===== config.mk =====
export PLATFORM = ihp-sg13g2
export DESIGN_NAME = branch_flag_resolver_flat
export DESIGN_NICKNAME = d
export VERILOG_FILES = /design/src/rtl/branch_flag_resolver_if.sv /design/src/rtl/branch_flag_resolver.sv /design/src/flat_wrapper.sv
export SDC_FILE = /design/constraint.sdc
export NUM_CORES = 1
export LEC_CHECK = 0
export ABC_AREA = 1
export BUFFER_PORTS_ARGS = -buffer_cell sg13g2_buf_1
export CORE_MARGIN = 25
export CORE_UTILIZATION = 50
export DETAILED_ROUTE_END_ITERATION = 10
export PLACE_DENSITY = 0.78
export SYNTH_ARGS = -nofsm -noshare
export SYNTH_HDL_FRONTEND = slang
export SYNTH_SLANG_ARGS = --single-unit

===== constraint.sdc =====
create_clock -name clk -period 1.8 [get_ports clk]
set_input_delay 0.18 -clock clk [delete_from_list [all_inputs] [get_ports clk]]
set_output_delay 0.18 -clock clk [all_outputs]
set_load 0.005 [all_outputs]

===== src/rtl/branch_flag_resolver_if.sv =====
// Request/response bundle between decode, the branch resolver and the PC/fetch stage.
// The master drives branch requests and carry flag state; the slave returns the resolution.
interface branch_flag_resolver_if #(
  parameter int ADDR_W = 32
);
  logic              br_valid;
  logic              ready;
  logic [3:0]        br_op;
  logic [ADDR_W-1:0] pc;
  logic [ADDR_W-1:0] br_target;
  logic [ADDR_W-1:0] rs_val;
  logic              carry_in;
  logic              carry_pending;
  logic              kill;
  logic              npc_valid;
  logic [ADDR_W-1:0] npc;
  logic              taken;
  logic              flush;
  logic              link_we;
  logic [ADDR_W-1:0] link_data;
  logic              illegal;
  logic              misalign;

  modport master (
    output br_valid, br_op, pc, br_target, rs_val, carry_in, carry_pending, kill,
    input  ready, npc_valid, npc, taken, flush, link_we, link_data, illegal, misalign
  );

  modport slave (
    input  br_valid, br_op, pc, br_target, rs_val, carry_in, carry_pending, kill,
    output ready, npc_valid, npc, taken, flush, link_we, link_data, illegal, misalign
  );
endinterface


===== src/rtl/branch_flag_resolver.sv =====
// Resolves one branch at a time, stalling carry-dependent branches until the carry flag
// settles, and presents a registered next-PC / flush / link-write result for one cycle.
module branch_flag_resolver #(
  parameter int ADDR_W   = 32,
  parameter int LINK_INC = 4
) (
  input logic                   clk,
  input logic                   rst,
  branch_flag_resolver_if.slave bus
);

  typedef enum logic [1:0] {
    IDLE    = 2'd0,
    EVAL    = 2'd1,
    WAIT_CY = 2'd2,
    RESP    = 2'd3
  } state_t;

  localparam logic [3:0] OP_B    = 4'd0;
  localparam logic [3:0] OP_BR   = 4'd1;
  localparam logic [3:0] OP_BLTZ = 4'd2;
  localparam logic [3:0] OP_BZ   = 4'd3;
  localparam logic [3:0] OP_BNZ  = 4'd4;
  localparam logic [3:0] OP_BL   = 4'd5;
  localparam logic [3:0] OP_BCY  = 4'd6;
  localparam logic [3:0] OP_BNCY = 4'd7;

  state_t            state_q, state_d;
  logic [3:0]        op_q, op_d;
  logic [ADDR_W-1:0] pc_q, pc_d;
  logic [ADDR_W-1:0] tgt_q, tgt_d;
  logic [ADDR_W-1:0] rs_q, rs_d;

  logic [ADDR_W-1:0] npc_q, npc_d;
  logic [ADDR_W-1:0] link_data_q, link_data_d;
  logic              taken_q, taken_d;
  logic              npc_valid_q, npc_valid_d;
  logic              flush_q, flush_d;
  logic              link_we_q, link_we_d;
  logic              illegal_q, illegal_d;
  logic              misalign_q, misalign_d;

  // Combinational resolution of the captured request against the live carry flag.
  logic              res_taken;
  logic [ADDR_W-1:0] res_dest;
  logic [ADDR_W-1:0] res_fall;
  logic [ADDR_W-1:0] res_npc;
  logic              res_misalign;
  logic              res_illegal;
  logic              is_cy_op;
  logic              resolve;

  assign is_cy_op = (op_q == OP_BCY) || (op_q == OP_BNCY);

  always_comb begin
    res_taken   = 1'b0;
    res_illegal = 1'b0;
    res_dest    = (op_q == OP_BR) ? rs_q : tgt_q;
    res_fall    = pc_q + ADDR_W'(LINK_INC);
    case (op_q)
      OP_B, OP_BR, OP_BL: res_taken = 1'b1;
      OP_BLTZ:            res_taken = rs_q[ADDR_W-1];
      OP_BZ:              res_taken = (rs_q == '0);
      OP_BNZ:             res_taken = (rs_q != '0);
      OP_BCY:             res_taken = bus.carry_in;
      OP_BNCY:            res_taken = ~bus.carry_in;
      default:            res_illegal = 1'b1;
    endcase
    res_npc      = res_taken ? {res_dest[ADDR_W-1:2], 2'b00} : res_fall;
    res_misalign = res_taken && (res_dest[1:0] != 2'b00);
  end

  always_comb begin
    state_d     = state_q;
    op_d        = op_q;
    pc_d        = pc_q;
    tgt_d       = tgt_q;
    rs_d        = rs_q;
    npc_d       = npc_q;
    link_data_d = link_data_q;
    taken_d     = taken_q;
    npc_valid_d = 1'b0;
    flush_d     = 1'b0;
    link_we_d   = 1'b0;
    illegal_d   = 1'b0;
    misalign_d  = 1'b0;
    resolve     = 1'b0;

    case (state_q)
      IDLE: begin
        if (bus.br_valid) begin
          op_d    = bus.br_op;
          pc_d    = bus.pc;
          tgt_d   = bus.br_target;
          rs_d    = bus.rs_val;
          state_d = EVAL;
        end
      end
      EVAL: begin
        if (bus.kill) begin
          state_d = IDLE;
        end else if (is_cy_op && bus.carry_pending) begin
          state_d = WAIT_CY;
        end else begin
          resolve = 1'b1;
        end
      end
      WAIT_CY: begin
        if (bus.kill) begin
          state_d = IDLE;
        end else if (!bus.carry_pending) begin
          resolve = 1'b1;
        end
      end
      default: state_d = IDLE;
    endcase

    if (resolve) begin
      state_d     = RESP;
      npc_d       = res_npc;
      link_data_d = res_fall;
      taken_d     = res_taken;
      npc_valid_d = 1'b1;
      flush_d     = res_taken;
      link_we_d   = (op_q == OP_BL);
      illegal_d   = res_illegal;
      misalign_d  = res_misalign;
    end
  end

  always_ff @(posedge clk) begin
    if (rst) begin
      state_q     <= IDLE;
      op_q        <= '0;
      pc_q        <= '0;
      tgt_q       <= '0;
      rs_q        <= '0;
      npc_q       <= '0;
      link_data_q <= '0;
      taken_q     <= 1'b0;
      npc_valid_q <= 1'b0;
      flush_q     <= 1'b0;
      link_we_q   <= 1'b0;
      illegal_q   <= 1'b0;
      misalign_q  <= 1'b0;
    end else begin
      state_q     <= state_d;
      op_q        <= op_d;
      pc_q        <= pc_d;
      tgt_q       <= tgt_d;
      rs_q        <= rs_d;
      npc_q       <= npc_d;
      link_data_q <= link_data_d;
      taken_q     <= taken_d;
      npc_valid_q <= npc_valid_d;
      flush_q     <= flush_d;
      link_we_q   <= link_we_d;
      illegal_q   <= illegal_d;
      misalign_q  <= misalign_d;
    end
  end

  assign bus.ready     = (state_q == IDLE);
  assign bus.npc_valid = npc_valid_q;
  assign bus.npc       = npc_q;
  assign bus.taken     = taken_q;
  assign bus.flush     = flush_q;
  assign bus.link_we   = link_we_q;
  assign bus.link_data = link_data_q;
  assign bus.illegal   = illegal_q;
  assign bus.misalign  = misalign_q;

endmodule


===== src/flat_wrapper.sv =====
// flat-port wrapper written by rule: the top's interface ports become plain ports
module branch_flag_resolver_flat 
#(
  parameter int ADDR_W   = 32,
  parameter int LINK_INC = 4
)
  (clk, rst, bus_br_valid, bus_br_op, bus_pc, bus_br_target, bus_rs_val, bus_carry_in, bus_carry_pending, bus_kill, bus_ready, bus_npc_valid, bus_npc, bus_taken, bus_flush, bus_link_we, bus_link_data, bus_illegal, bus_misalign);
  branch_flag_resolver_if #(.ADDR_W(ADDR_W)) bus_i ();
  input logic clk;
  input logic rst;
  input wire logic [$bits(bus_i.br_valid)-1:0] bus_br_valid;
  input wire logic [$bits(bus_i.br_op)-1:0] bus_br_op;
  input wire logic [$bits(bus_i.pc)-1:0] bus_pc;
  input wire logic [$bits(bus_i.br_target)-1:0] bus_br_target;
  input wire logic [$bits(bus_i.rs_val)-1:0] bus_rs_val;
  input wire logic [$bits(bus_i.carry_in)-1:0] bus_carry_in;
  input wire logic [$bits(bus_i.carry_pending)-1:0] bus_carry_pending;
  input wire logic [$bits(bus_i.kill)-1:0] bus_kill;
  output wire logic [$bits(bus_i.ready)-1:0] bus_ready;
  output wire logic [$bits(bus_i.npc_valid)-1:0] bus_npc_valid;
  output wire logic [$bits(bus_i.npc)-1:0] bus_npc;
  output wire logic [$bits(bus_i.taken)-1:0] bus_taken;
  output wire logic [$bits(bus_i.flush)-1:0] bus_flush;
  output wire logic [$bits(bus_i.link_we)-1:0] bus_link_we;
  output wire logic [$bits(bus_i.link_data)-1:0] bus_link_data;
  output wire logic [$bits(bus_i.illegal)-1:0] bus_illegal;
  output wire logic [$bits(bus_i.misalign)-1:0] bus_misalign;
  assign bus_i.br_valid = bus_br_valid;
  assign bus_i.br_op = bus_br_op;
  assign bus_i.pc = bus_pc;
  assign bus_i.br_target = bus_br_target;
  assign bus_i.rs_val = bus_rs_val;
  assign bus_i.carry_in = bus_carry_in;
  assign bus_i.carry_pending = bus_carry_pending;
  assign bus_i.kill = bus_kill;
  assign bus_ready = bus_i.ready;
  assign bus_npc_valid = bus_i.npc_valid;
  assign bus_npc = bus_i.npc;
  assign bus_taken = bus_i.taken;
  assign bus_flush = bus_i.flush;
  assign bus_link_we = bus_i.link_we;
  assign bus_link_data = bus_i.link_data;
  assign bus_illegal = bus_i.illegal;
  assign bus_misalign = bus_i.misalign;
  branch_flag_resolver #(.ADDR_W(ADDR_W), .LINK_INC(LINK_INC)) u_core (.clk(clk), .rst(rst), .bus(bus_i));
endmodule

==> results of run 1 <==
[layout make-up]
class,instances,area (um^2)
fill,1394,9350
sequential,172,8433
multi-input combinational,575,5271
timing repair buffer,336,2749
clock buffer,49,1504
tie,172,1248
inverter,126,691.3
clock inverter,12,65.32
[cell usage after synthesis (2+ instances only)]
| master | n |
|---|---|
| a21oi_1 | 199 |
| o21ai_1 | 190 |
| dfrbpq_1 | 172 |
| inv_1 | 126 |
| nand2_1 | 85 |
| buf_1 | 59 |
| nor2_1 | 24 |
| xnor2_1 | 13 |
| nand3_1 | 10 |
| nand4_1 | 9 |
| nor3_1 | 9 |
| nor4_1 | 8 |
| buf_8 | 7 |
| nand2_2 | 7 |
| nor3_2 | 5 |
| buf_2 | 4 |
| nand2b_1 | 4 |
| a21oi_2 | 2 |
| a22oi_1 | 2 |
| xor2_1 | 2 |
[routing by layer]
layer	GRT usage	up-vias	routed length (um)
Metal4	0.002863	0	1038
Metal3	0.1549	165	16190
Metal2	0.2338	3500	18620
Metal5	0	-	0
Metal1	-	4108	-
[report_power, final]
group / switching, W / total [W] / internal, W
Combinational: 0.000617 / 0.000957 / 0.000340
Sequential: 0.000107 / 0.00565 / 0.00554
Clock: 0.00125 / 0.00391 / 0.00265
[cells in the final DEF (no fill, tap or decap), drive strengths merged]
cell / instances
a21o: 1
a21oi: 201
a22oi: 2
and2: 1
and3: 1
buf: 364
dfrbpq: 172
dlygate4sd3: 21
inv: 138
nand2: 92
nand2b: 4
nand3: 10
nand3b: 1
nand4: 9
nor2: 25
nor2b: 1
nor3: 14
nor4: 8
o21ai: 190
tiehi: 172
xnor2: 13
xor2: 2
[worst max path at each step]
| stage | from | to | slack, ps | cells past startpoint |
|---|---|---|---|---|
| detailed placement | u_core.pc_q[3] | u_core.bus.link_data[31] | -30 | 12 |
| global route | u_core.pc_q[3] | u_core.bus.npc[31] | -80 | 14 |
| finish | u_core.pc_q[5] | u_core.bus.npc[23] | 60 | 13 |
| CTS | u_core.pc_q[3] | u_core.bus.link_data[31] | 3 | 14 |
| global placement | u_core.rs_q[7] | u_core.bus.npc[4] | 50 | 12 |
| floorplan | u_core.pc_q[2] | u_core.bus.npc[29] | 120 | 13 |
[logic make-up after synthesis]
logic type	share of synthesized area
other cells	0.0004853
simple gates	0.09341
buf+inv	0.08795
compound gates	0.2402
xor+xnor	0.01456
flops	0.5634
[worst register-to-register path: stages (launching register included)]
cell	delay [ps]
dfrbpq_2	200
nand2_2	70
buf_4	90
nor3_2	120
nand4_1	170
nor3_2	130
nand4_1	180
buf_1	110
buf_1	80
o21ai_1	110
nand2_2	100
a21oi_1	120
o21ai_1	70
a21oi_1	60
[flip-flops by register name (all words and copies together), names as in the netlist, 2 cells and up]
signal	count
u_core.state_q	2
u_core.rs_q	32
u_core.bus.npc	32
u_core.bus.link_data	32
u_core.tgt_q	32
u_core.pc_q	32
u_core.op_q	4
[repair_timing]
| action | in CTS | in global routing |
|---|---|---|
| pin swaps | 5 | 12 |
| hold buffers | 20 | 1 |
| resized for setup | 6 | 16 |
| setup endpoints to repair | 24 | 34 |
| setup buffers | 6 | 12 |
| hold endpoints to repair | 20 | 1 |
[through the flow]
stage               setup TNS, ps  cell area [um^2]  total power, W  utilization
floorplan                       0             16200        0.006206            -
global placement                0             17830        0.006554       0.6082
detailed placement         -337.0             17830        0.006581       0.6082
CTS                             0             19790         0.01052       0.6753
global route               -300.0             19960         0.01086       0.6810
finish                          0             19960         0.01051       0.6810
==> impl_metrics.xml, run 1 <==
<?xml version="1.0" encoding="UTF-8"?>
<metrics>
  <group name="placed_design">
    <metric name="gpl_wtd_cong" unit="">0.5296</metric>
    <metric name="place_worst_setup_slack" unit="ps">-33.97</metric>
    <metric name="post-dp-hpwl" unit="um">29360</metric>
    <metric name="placed_cells" unit="">1343</metric>
    <metric name="port_buffers" unit="">176</metric>
  </group>
  <group name="setup_path">
    <metric name="crit_buf_inv" unit="">3</metric>
    <metric name="critical_path_class" unit="">flop to flop</metric>
    <metric name="reg2regPathDepth" unit="">13</metric>
    <metric name="crit_path_max_incr_delay" unit="ps">200</metric>
    <metric name="worst_setup_path_end_kind" unit="">flop</metric>
    <metric name="crit_fanout" unit="">4</metric>
    <metric name="worst-endpoint-required" unit="ps">2040</metric>
    <metric name="reg2reg_to" unit="">u_core.bus.npc[23]</metric>
    <metric name="critPathLaunchType" unit="">flop</metric>
    <metric name="critical_path.cell_chain" unit="">nand2_2 -&gt; buf_4 -&gt; nor3_2 -&gt; nand4_1 -&gt; nor3_2 -&gt; nand4_1 -&gt; buf_1 -&gt; buf_1 -&gt; o21ai_1 -&gt; nand2_2 -&gt; a21oi_1 -&gt; o21ai_1 -&gt; a21oi_1</metric>
    <metric name="cp_top_family" unit="">simple AND/OR/NAND/NOR gates</metric>
    <metric name="rr_startpoint" unit="">u_core.pc_q[5]</metric>
    <metric name="crit_slowest_cell" unit="">dfrbpq_2</metric>
    <metric name="setup.reg_to_reg.worst_slack" unit="ps">60</metric>
    <metric name="cp_data_arrival_time" unit="ps">1990</metric>
  </group>
  <group name="floorplanning">
    <metric name="row_count" unit="">45</metric>
    <metric name="design.core.area" unit="mm^2">0.02931</metric>
    <metric name="effective_utilization_at_floorplan" unit="">0.5102</metric>
    <metric name="i_o_pin_count" unit="">177</metric>
    <metric name="n_tap_cell" unit="">0</metric>
    <metric name="die-height" unit="um">223.0</metric>
    <metric name="die_w" unit="um">223.0</metric>
    <metric name="fp.dieArea" unit="mm^2">0.04971</metric>
  </group>
  <group name="synth">
    <metric name="synth_top_cell_by_area" unit="">dfrbpq_1</metric>
    <metric name="yosys_most_used_dff" unit="">dfrbpq_1</metric>
    <metric name="synth_warnings" unit="">1</metric>
    <metric name="synth_area_leaders" unit="">dfrbpq_1, a21oi_1, o21ai_1, inv_1, nand2_1</metric>
    <metric name="synth.yosys.seq_area_share" unit="">0.5634</metric>
    <metric name="synth_top_cell_area_share" unit="">0.5634</metric>
    <metric name="synth-seq-cells" unit="">172</metric>
    <metric name="synthCells" unit="">944</metric>
    <metric name="yosysUniqueCellTypes" unit="">27</metric>
    <metric name="synth_area_per_cell" unit="um^2">15.84</metric>
    <metric name="syn-cell-area" unit="mm^2">0.01496</metric>
  </group>
  <group name="sta">
    <metric name="post-route-worst-setup-slack" unit="ps">56.59</metric>
    <metric name="fin_crit" unit="ps">1743</metric>
    <metric name="relative_slew_slack" unit="">0.8836</metric>
    <metric name="hold-worst-slack" unit="ps">18.98</metric>
    <metric name="post-route-period-util" unit="">0.9686</metric>
    <metric name="max_slew_violation_count" unit="">0</metric>
    <metric name="max_slew.worst_pin.slew" unit="ps">292.0</metric>
    <metric name="grt_setup_unrepaired" unit="">yes</metric>
    <metric name="setup_skew" unit="ps">6.061</metric>
    <metric name="number_of_endpoints_failing_setup_at_the_final_stage" unit="">0</metric>
    <metric name="fmaxAchievable" unit="GHz">0.5736</metric>
    <metric name="hold_violations" unit="">0</metric>
    <metric name="drv_fanout" unit="">1</metric>
  </group>
  <group name="run_status">
    <metric name="violations_in_the_final_reports" unit="">fanout limit</metric>
    <metric name="result_of_the_run" unit="">finished, violations left</metric>
  </group>
  <group name="grt">
    <metric name="grt_usage" unit="">0.09575</metric>
    <metric name="grt_overflow" unit="">0</metric>
    <metric name="grt_start_max_net_pins" unit="">17</metric>
    <metric name="grt_antenna_before_repair" unit="">0</metric>
    <metric name="wire_length_of_the_first_global_routing_pass" unit="um">53500</metric>
    <metric name="vias_in_the_first_global_route" unit="">7873</metric>
  </group>
  <group name="clock_network">
    <metric name="cts_buffer_count" unit="">49</metric>
    <metric name="max-clock-path-buffers" unit="">3</metric>
    <metric name="path_clk_slew" unit="ps">30</metric>
    <metric name="cts_sinks" unit="">172</metric>
    <metric name="cts_h_tree_depth" unit="">5</metric>
    <metric name="cts_root_buf" unit="">buf_8</metric>
    <metric name="cts_tree" unit="">done</metric>
    <metric name="clk-insertion-delay-late" unit="ps">370</metric>
  </group>
  <group name="drt">
    <metric name="detailedRoute.firstIterationViolations" unit="">380</metric>
    <metric name="wirelength" unit="um">35850</metric>
    <metric name="vias" unit="">7773</metric>
    <metric name="drt_drc_violations_left" unit="">0</metric>
    <metric name="ant_nets" unit="">0</metric>
    <metric name="length_of_the_first_detailed_routing_pass_in_iterations" unit="">4</metric>
    <metric name="wl_per_instance" unit="um">24.86</metric>
    <metric name="viasPerCell" unit="">5.390</metric>
  </group>
  <group name="layout">
    <metric name="number_of_diodes_added_for_antenna_fixing" unit="">0</metric>
    <metric name="post_route_cells_drive_above_1_share" unit="">0.07490</metric>
    <metric name="fin_nets" unit="">1538</metric>
    <metric name="layoutNonFillerInstCount" unit="">1442</metric>
    <metric name="signed_area_change_from_the_synthesized_netlist_to_the_final_layout" unit="%">33.47</metric>
  </group>
  <group name="hold_path">
    <metric name="min-delay-path-class" unit="">input pin to flop</metric>
    <metric name="whs_endpoint" unit="">u_core.tgt_q[26]</metric>
    <metric name="hold_depth" unit="">3</metric>
    <metric name="hp-start" unit="">bus_br_target[26]</metric>
  </group>
  <group name="power_and_ir_drop">
    <metric name="power.ir.vdd_worst" unit="V">0.006471</metric>
    <metric name="power_density" unit="mW/mm^2">526.5</metric>
    <metric name="leakage" unit="nW">705.8</metric>
  </group>
  <group name="flow_run">
    <metric name="cap_viol_max_count" unit="">0</metric>
  </group>
</metrics>
No activity file was read; power rests on OpenSTA's default activity.
==> run 2: changes to the inputs <==
- RECOVER_POWER: unset -> 50
==> run 2 against run 1 <==
The run still ends with fanout limit unresolved. Clock skew hardly changed. Utilization is 0.062 points lower. Power hardly changed. Register-to-register slack hardly changed. Worst setup slack better by 8.8 ps. Sequential share of layout area hardly changed. Non-clock buffer count stayed put. Global-route usage stayed put. Sequential power hardly changed. Design area hardly changed. Largest cell class unchanged. Highest routed layer unchanged.
==> impl_metrics.xml, run 2 (synthesized netlist as in run 1, its figures left out) <==
<?xml version="1.0" encoding="UTF-8"?>
<metrics>
  <group name="clock_network">
    <metric name="cts_tree" unit="">done</metric>
    <metric name="path_clk_slew" unit="ps">30</metric>
    <metric name="max-clock-path-buffers" unit="">3</metric>
    <metric name="cts_buffer_count" unit="">49</metric>
    <metric name="cts_h_tree_depth" unit="">5</metric>
    <metric name="cts_sinks" unit="">172</metric>
    <metric name="clk-insertion-delay-late" unit="ps">370</metric>
    <metric name="cts_root_buf" unit="">buf_8</metric>
  </group>
  <group name="layout">
    <metric name="fin_nets" unit="">1538</metric>
    <metric name="layoutNonFillerInstCount" unit="">1442</metric>
    <metric name="final_cell_mix" unit="">buf_1, a21oi_1, o21ai_1</metric>
    <metric name="final.fill_count" unit="">1398</metric>
    <metric name="layout_commonest_cell" unit="">buf_1</metric>
    <metric name="post_route_cells_drive_above_1_share" unit="">0.07212</metric>
    <metric name="signed_area_change_from_the_synthesized_netlist_to_the_final_layout" unit="%">33.35</metric>
    <metric name="final_area" unit="mm^2">0.01994</metric>
    <metric name="number_of_diodes_added_for_antenna_fixing" unit="">0</metric>
  </group>
  <group name="sta">
    <metric name="hold-worst-slack" unit="ps">18.26</metric>
    <metric name="setup_skew" unit="ps">6.517</metric>
    <metric name="post-route-period-util" unit="">0.9637</metric>
    <metric name="fmaxAchievable" unit="GHz">0.5765</metric>
    <metric name="max_slew_violation_count" unit="">0</metric>
    <metric name="fin_crit" unit="ps">1735</metric>
    <metric name="relative_slew_slack" unit="">0.8839</metric>
    <metric name="hold_violations" unit="">0</metric>
    <metric name="post-route-worst-setup-slack" unit="ps">65.39</metric>
    <metric name="drv_fanout" unit="">1</metric>
    <metric name="grt_setup_unrepaired" unit="">yes</metric>
    <metric name="number_of_endpoints_failing_setup_at_the_final_stage" unit="">0</metric>
    <metric name="max_slew.worst_pin.slew" unit="ps">291.0</metric>
  </group>
  <group name="drt">
    <metric name="length_of_the_first_detailed_routing_pass_in_iterations" unit="">4</metric>
    <metric name="detailedRoute.firstIterationViolations" unit="">358</metric>
    <metric name="drt_drc_violations_left" unit="">0</metric>
    <metric name="ant_nets" unit="">0</metric>
    <metric name="wirelength" unit="um">35860</metric>
    <metric name="viasPerCell" unit="">5.369</metric>
    <metric name="wl_per_instance" unit="um">24.87</metric>
    <metric name="vias" unit="">7742</metric>
  </group>
  <group name="grt">
    <metric name="grt_antenna_before_repair" unit="">0</metric>
    <metric name="grt_start_max_net_pins" unit="">17</metric>
    <metric name="wire_length_of_the_first_global_routing_pass" unit="um">53500</metric>
    <metric name="grt_usage" unit="">0.09575</metric>
    <metric name="grt_overflow" unit="">0</metric>
    <metric name="vias_in_the_first_global_route" unit="">7873</metric>
  </group>
  <group name="floorplanning">
    <metric name="die-height" unit="um">223.0</metric>
    <metric name="effective_utilization_at_floorplan" unit="">0.5102</metric>
    <metric name="die_w" unit="um">223.0</metric>
    <metric name="row_count" unit="">45</metric>
    <metric name="n_tap_cell" unit="">0</metric>
    <metric name="fp.dieArea" unit="mm^2">0.04971</metric>
    <metric name="design.core.area" unit="mm^2">0.02931</metric>
    <metric name="i_o_pin_count" unit="">177</metric>
  </group>
  <group name="flow_run">
    <metric name="cap_viol_max_count" unit="">0</metric>
  </group>
  <group name="setup_path">
    <metric name="critPathLaunchType" unit="">flop</metric>
    <metric name="cp_data_arrival_time" unit="ps">1980</metric>
    <metric name="crit_fanout" unit="">4</metric>
    <metric name="critical_path_class" unit="">flop to flop</metric>
    <metric name="worst_setup_path_end_kind" unit="">flop</metric>
    <metric name="worst-endpoint-required" unit="ps">2040</metric>
  </group>
  <group name="power_and_ir_drop">
    <metric name="p_comb_frac" unit="">0.091</metric>
    <metric name="internal-power" unit="W">0.008532</metric>
    <metric name="clockPowerShare" unit="">0.372</metric>
    <metric name="switching_share" unit="">0.1881</metric>
    <metric name="power_density" unit="mW/mm^2">527.0</metric>
    <metric name="netSwitchingPower" unit="W">0.001977</metric>
    <metric name="power.ir.vdd_worst" unit="V">0.006463</metric>
    <metric name="leakage" unit="nW">706.0</metric>
    <metric name="seq_power_share" unit="">0.537</metric>
    <metric name="finalPower" unit="W">0.01051</metric>
  </group>
  <group name="placed_design">
    <metric name="place_worst_setup_slack" unit="ps">-33.97</metric>
    <metric name="gpl_wtd_cong" unit="">0.5296</metric>
    <metric name="post-dp-hpwl" unit="um">29360</metric>
    <metric name="placed_cells" unit="">1343</metric>
    <metric name="port_buffers" unit="">176</metric>
    <metric name="detailed_place.area" unit="mm^2">0.01783</metric>
  </group>
  <group name="run_status">
    <metric name="violations_in_the_final_reports" unit="">fanout limit</metric>
    <metric name="result_of_the_run" unit="">finished, violations left</metric>
  </group>
  <group name="hold_path">
    <metric name="min-delay-path-class" unit="">input pin to flop</metric>
  </group>
</metrics>
==> run 2: cell count changes in the layout (fill, tap and decap cells not counted) <==
cell | previous run | this run
buf_2 | 16 | 14
buf_1 | 289 | 293
buf_4 | 8 | 6
==> run 2: repair_timing <==
action                     CTS  global route
hold buffers                20             1
setup endpoints to repair   24            34
cloned                       0             0
pin swaps                    5            12
hold endpoints to repair    20             1
gates resized for setup      6            16
setup buffers                6            12
==> run 2: stage by stage <==
stage | setup TNS [ps] | utilization
6_report | 0 | 0.6804
5_1_grt | -300.0 | 0.6804
4_1_cts | 0 | 0.6753
3_5_place_dp | -337.0 | 0.6082
3_3_place_gp | 0 | 0.6082
2_1_floorplan | 0 | -
==> run 2: worst paths after layout <==
check,cells after the start,startpoint,slack (ps),end
min reg2reg,2,u_core.bus.link_data[3],280,u_core.bus.link_data[3]
min,3,bus_br_target[26],20,u_core.tgt_q[26]
max,13,u_core.pc_q[5],70,u_core.bus.npc[23]
max reg2reg,13,u_core.pc_q[5],70,u_core.bus.npc[23]
==> run 2: area by class of cell <==
class	instances	area, um^2	area share
flip-flops and latches	172	8433	0.4229
inverters	126	691.3	0.03466
clock inverters	12	65.32	0.003275
multi-input cells	575	5271	0.2643
tie cells	172	1248	0.06259
clock buffers	49	1504	0.07542
repair buffers	336	2731	0.1369
==> run 2: critical path, cell delays in order, from the launching register on <==
cell      delay (ps)
dfrbpq_2         210
nand2_2           70
buf_4             90
nor3_2           120
nand4_1          170
nor3_2           130
nand4_1          170
buf_1            110
buf_1             80
o21ai_1          110
nand2_2          100
a21oi_1          120
o21ai_1           70
a21oi_1           70
==> run 2: power by group through the flow <==
stage	combinational (W)	sequential (W)	clock [W]
CTS	0.000935	0.00564	0.00394
detailed placement	0.000898	0.00568	0
global placement	0.000879	0.00567	0
floorplan	0.000553	0.00565	0
finish	0.000953	0.00565	0.00391
global route	0.00107	0.00566	0.00413
==> run 2: per-layer routing <==
layer   global-route usage  vias up  routed length [um]
Metal1                   -     4105                   -
Metal2              0.2338     3478               18560
Metal3              0.1549      159               16150
Metal4            0.002863        0                1151
Metal5                   0        -                   0
==> run 3: changes to the inputs <==
- BUFFER_PORTS_ARGS: -buffer_cell sg13g2_buf_1 -> unset
- CORE_UTILIZATION: 50 -> 56
- DONT_BUFFER_PORTS: unset -> 1
- clock period: 1.8 -> 1.39 ns (I/O delays scaled with it)
==> run 3 against run 2 <==
The run ends with hold timing, fanout limit, setup timing unresolved. Die area shrank 8.4%. Largest cell class unchanged. Sequential cell count unchanged. Sequential power increased by 30%. Largest power group unchanged.
==> impl_metrics.xml, run 3 (synthesized netlist as in run 1, its figures left out) <==
<?xml version="1.0" encoding="UTF-8"?>
<metrics>
  <group name="floorplanning">
    <metric name="n_tap_cell" unit="">0</metric>
    <metric name="i_o_pin_count" unit="">177</metric>
    <metric name="die-height" unit="um">213.4</metric>
    <metric name="die_w" unit="um">213.4</metric>
    <metric name="design.core.area" unit="mm^2">0.02583</metric>
    <metric name="row_count" unit="">42</metric>
    <metric name="effective_utilization_at_floorplan" unit="">0.5789</metric>
    <metric name="fp.dieArea" unit="mm^2">0.04555</metric>
  </group>
  <group name="setup_path">
    <metric name="reg2regPathDepth" unit="">14</metric>
    <metric name="setup.reg_to_reg.worst_slack" unit="ps">-420</metric>
    <metric name="cp_data_arrival_time" unit="ps">2060</metric>
    <metric name="worst-endpoint-required" unit="ps">1640</metric>
    <metric name="critical_path_class" unit="">flop to flop</metric>
    <metric name="rr_startpoint" unit="">u_core.pc_q[4]</metric>
    <metric name="critPathLaunchType" unit="">flop</metric>
    <metric name="reg2reg_to" unit="">u_core.bus.npc[23]</metric>
    <metric name="crit_fanout" unit="">2</metric>
    <metric name="worst_setup_path_end_kind" unit="">flop</metric>
    <metric name="crit_path_launch" unit="">u_core.pc_q[4]</metric>
  </group>
  <group name="layout">
    <metric name="signed_area_change_from_the_synthesized_netlist_to_the_final_layout" unit="%">44.98</metric>
    <metric name="final_cell_mix" unit="">o21ai_1, tiehi, dfrbpq_1</metric>
    <metric name="layout_commonest_cell" unit="">o21ai_1</metric>
    <metric name="number_of_diodes_added_for_antenna_fixing" unit="">0</metric>
    <metric name="finalCoreUtilization" unit="">0.8394</metric>
    <metric name="fin_nets" unit="">1543</metric>
    <metric name="post_route_cells_drive_above_1_share" unit="">0.1500</metric>
    <metric name="final.fill_count" unit="">894</metric>
  </group>
  <group name="sta">
    <metric name="hold_violations" unit="">24</metric>
    <metric name="hold-worst-slack" unit="ps">-175.0</metric>
    <metric name="post-route-worst-setup-slack" unit="ps">-416.1</metric>
    <metric name="post-route-period-util" unit="">1.299</metric>
    <metric name="relative_slew_slack" unit="">0.8693</metric>
    <metric name="max_slew_violation_count" unit="">0</metric>
    <metric name="grt_setup_unrepaired" unit="">yes</metric>
    <metric name="setup_skew" unit="ps">7.428</metric>
    <metric name="drv_fanout" unit="">1</metric>
    <metric name="fmaxAchievable" unit="GHz">0.5537</metric>
    <metric name="max_slew.worst_pin.slew" unit="ps">327.6</metric>
    <metric name="number_of_endpoints_failing_setup_at_the_final_stage" unit="">60</metric>
    <metric name="fin_crit" unit="ps">1806</metric>
  </group>
  <group name="grt">
    <metric name="vias_in_the_first_global_route" unit="">8019</metric>
    <metric name="wire_length_of_the_first_global_routing_pass" unit="um">58110</metric>
    <metric name="grt_overflow" unit="">0</metric>
    <metric name="grt_start_max_net_pins" unit="">28</metric>
    <metric name="grt_usage" unit="">0.1133</metric>
    <metric name="grt_antenna_before_repair" unit="">0</metric>
  </group>
  <group name="placed_design">
    <metric name="port_buffers" unit="">0</metric>
    <metric name="gpl_wtd_cong" unit="">0.5672</metric>
    <metric name="post-dp-hpwl" unit="um">28380</metric>
  </group>
  <group name="flow_run">
    <metric name="cap_viol_max_count" unit="">0</metric>
  </group>
  <group name="clock_network">
    <metric name="cts_h_tree_depth" unit="">5</metric>
    <metric name="cts_buffer_count" unit="">49</metric>
    <metric name="clk-insertion-delay-late" unit="ps">380</metric>
    <metric name="cts_sinks" unit="">172</metric>
    <metric name="path_clk_slew" unit="ps">30</metric>
    <metric name="cts_root_buf" unit="">buf_8</metric>
    <metric name="cts_tree" unit="">done</metric>
    <metric name="max-clock-path-buffers" unit="">3</metric>
  </group>
  <group name="power_and_ir_drop">
    <metric name="finalPower" unit="W">0.01414</metric>
    <metric name="power.ir.vdd_worst" unit="V">0.007552</metric>
    <metric name="leakage" unit="nW">456.8</metric>
    <metric name="power_density" unit="mW/mm^2">651.9</metric>
  </group>
  <group name="drt">
    <metric name="length_of_the_first_detailed_routing_pass_in_iterations" unit="">5</metric>
    <metric name="wl_metal4" unit="um">1856</metric>
    <metric name="vias" unit="">8226</metric>
    <metric name="route.layer.metal2.wl" unit="um">21580</metric>
    <metric name="wirelength" unit="um">39980</metric>
    <metric name="drt_drc_violations_left" unit="">0</metric>
    <metric name="wl_per_instance" unit="um">27.63</metric>
    <metric name="dr_wl_metal3" unit="um">16530</metric>
    <metric name="ant_nets" unit="">0</metric>
    <metric name="viasPerCell" unit="">5.685</metric>
    <metric name="detailedRoute.firstIterationViolations" unit="">504</metric>
  </group>
  <group name="hold_path">
    <metric name="hp-start" unit="">rst</metric>
    <metric name="whs_endpoint" unit="">u_core.bus.npc[30]</metric>
    <metric name="hold_depth" unit="">1</metric>
    <metric name="min-delay-path-class" unit="">input pin to flop</metric>
  </group>
  <group name="run_status">
    <metric name="result_of_the_run" unit="">finished, violations left</metric>
    <metric name="violations_in_the_final_reports" unit="">hold timing, fanout limit, setup timing</metric>
  </group>
</metrics>
run 3: what timing repair did:
item                                    CTS  global route
endpoints found under the hold margin   127            26
pin swaps                                34            47
endpoints found under the setup margin   52            59
resized for setup                        72            73
gates cloned                              0             0
setup buffers                            47            22
hold buffers                            102             1
run 3: final cells by class:
| class | instances | area [um^2] | area share |
|---|---|---|---|
| Tie cell | 172 | 1248 | 0.05757 |
| Clock buffer | 49 | 1504 | 0.06937 |
| Multi-Input combinational cell | 575 | 5605 | 0.2585 |
| Inverter | 126 | 693.1 | 0.03196 |
| Clock inverter | 12 | 65.32 | 0.003012 |
| Sequential cell | 172 | 8432 | 0.3888 |
| Timing Repair Buffer | 341 | 4137 | 0.1908 |
run 3: worst max-delay path by stage:
| stage | end | cells after the start |
|---|---|---|
| CTS | u_core.bus.npc[28] | 14 |
| global route | u_core.bus.link_data[30] | 13 |
| finish | u_core.bus.npc[23] | 14 |
| floorplan | u_core.bus.npc[29] | 13 |
| global placement | u_core.bus.npc[24] | 12 |
| detailed placement | u_core.bus.npc[5] | 12 |
run 3: power breakdown:
group | internal (W) | switching [W] | total (W)
Sequential | 0.00717 | 0.000168 | 0.00734
Clock | 0.00344 | 0.00164 | 0.00508
Combinational | 0.000793 | 0.000918 | 0.00171
run 3: critical path, stage by stage, from the launching register on:
cell      delay, ps
dfrbpq_1        180
buf_2            80
nand3_1         120
nor3_2          130
nand4_1         220
nor3_2          130
nand4_1         110
buf_2           110
buf_1            80
buf_8            80
o21ai_1         110
nand2_2          90
a21oi_2          80
o21ai_1          80
a21oi_1          80
run 3: per-stage QoR:
step / cells / cell area [um^2] / TNS (ps) / setup slack (ps)
global placement: 1253 / 17370 / -13890 / -346.4
floorplan: 1115 / 16230 / -3715 / -286.1
finish: 1447 / 21680 / -14320 / -416.1
CTS: 1438 / 21180 / -11950 / -345.6
global route: 1447 / 21680 / -25290 / -573.0
detailed placement: 1253 / 17370 / -15310 / -369.1
run 3: routing by layer:
| layer | vias to the layer above | GRT usage | part of all wire |
|---|---|---|---|
| Metal1 | 4138 | - | - |
| Metal5 | - | 0 | 0.00043 |
| Metal3 | 295 | 0.1678 | 0.41 |
| Metal2 | 3789 | 0.2940 | 0.54 |
| Metal4 | 4 | 0.005800 | 0.046 |
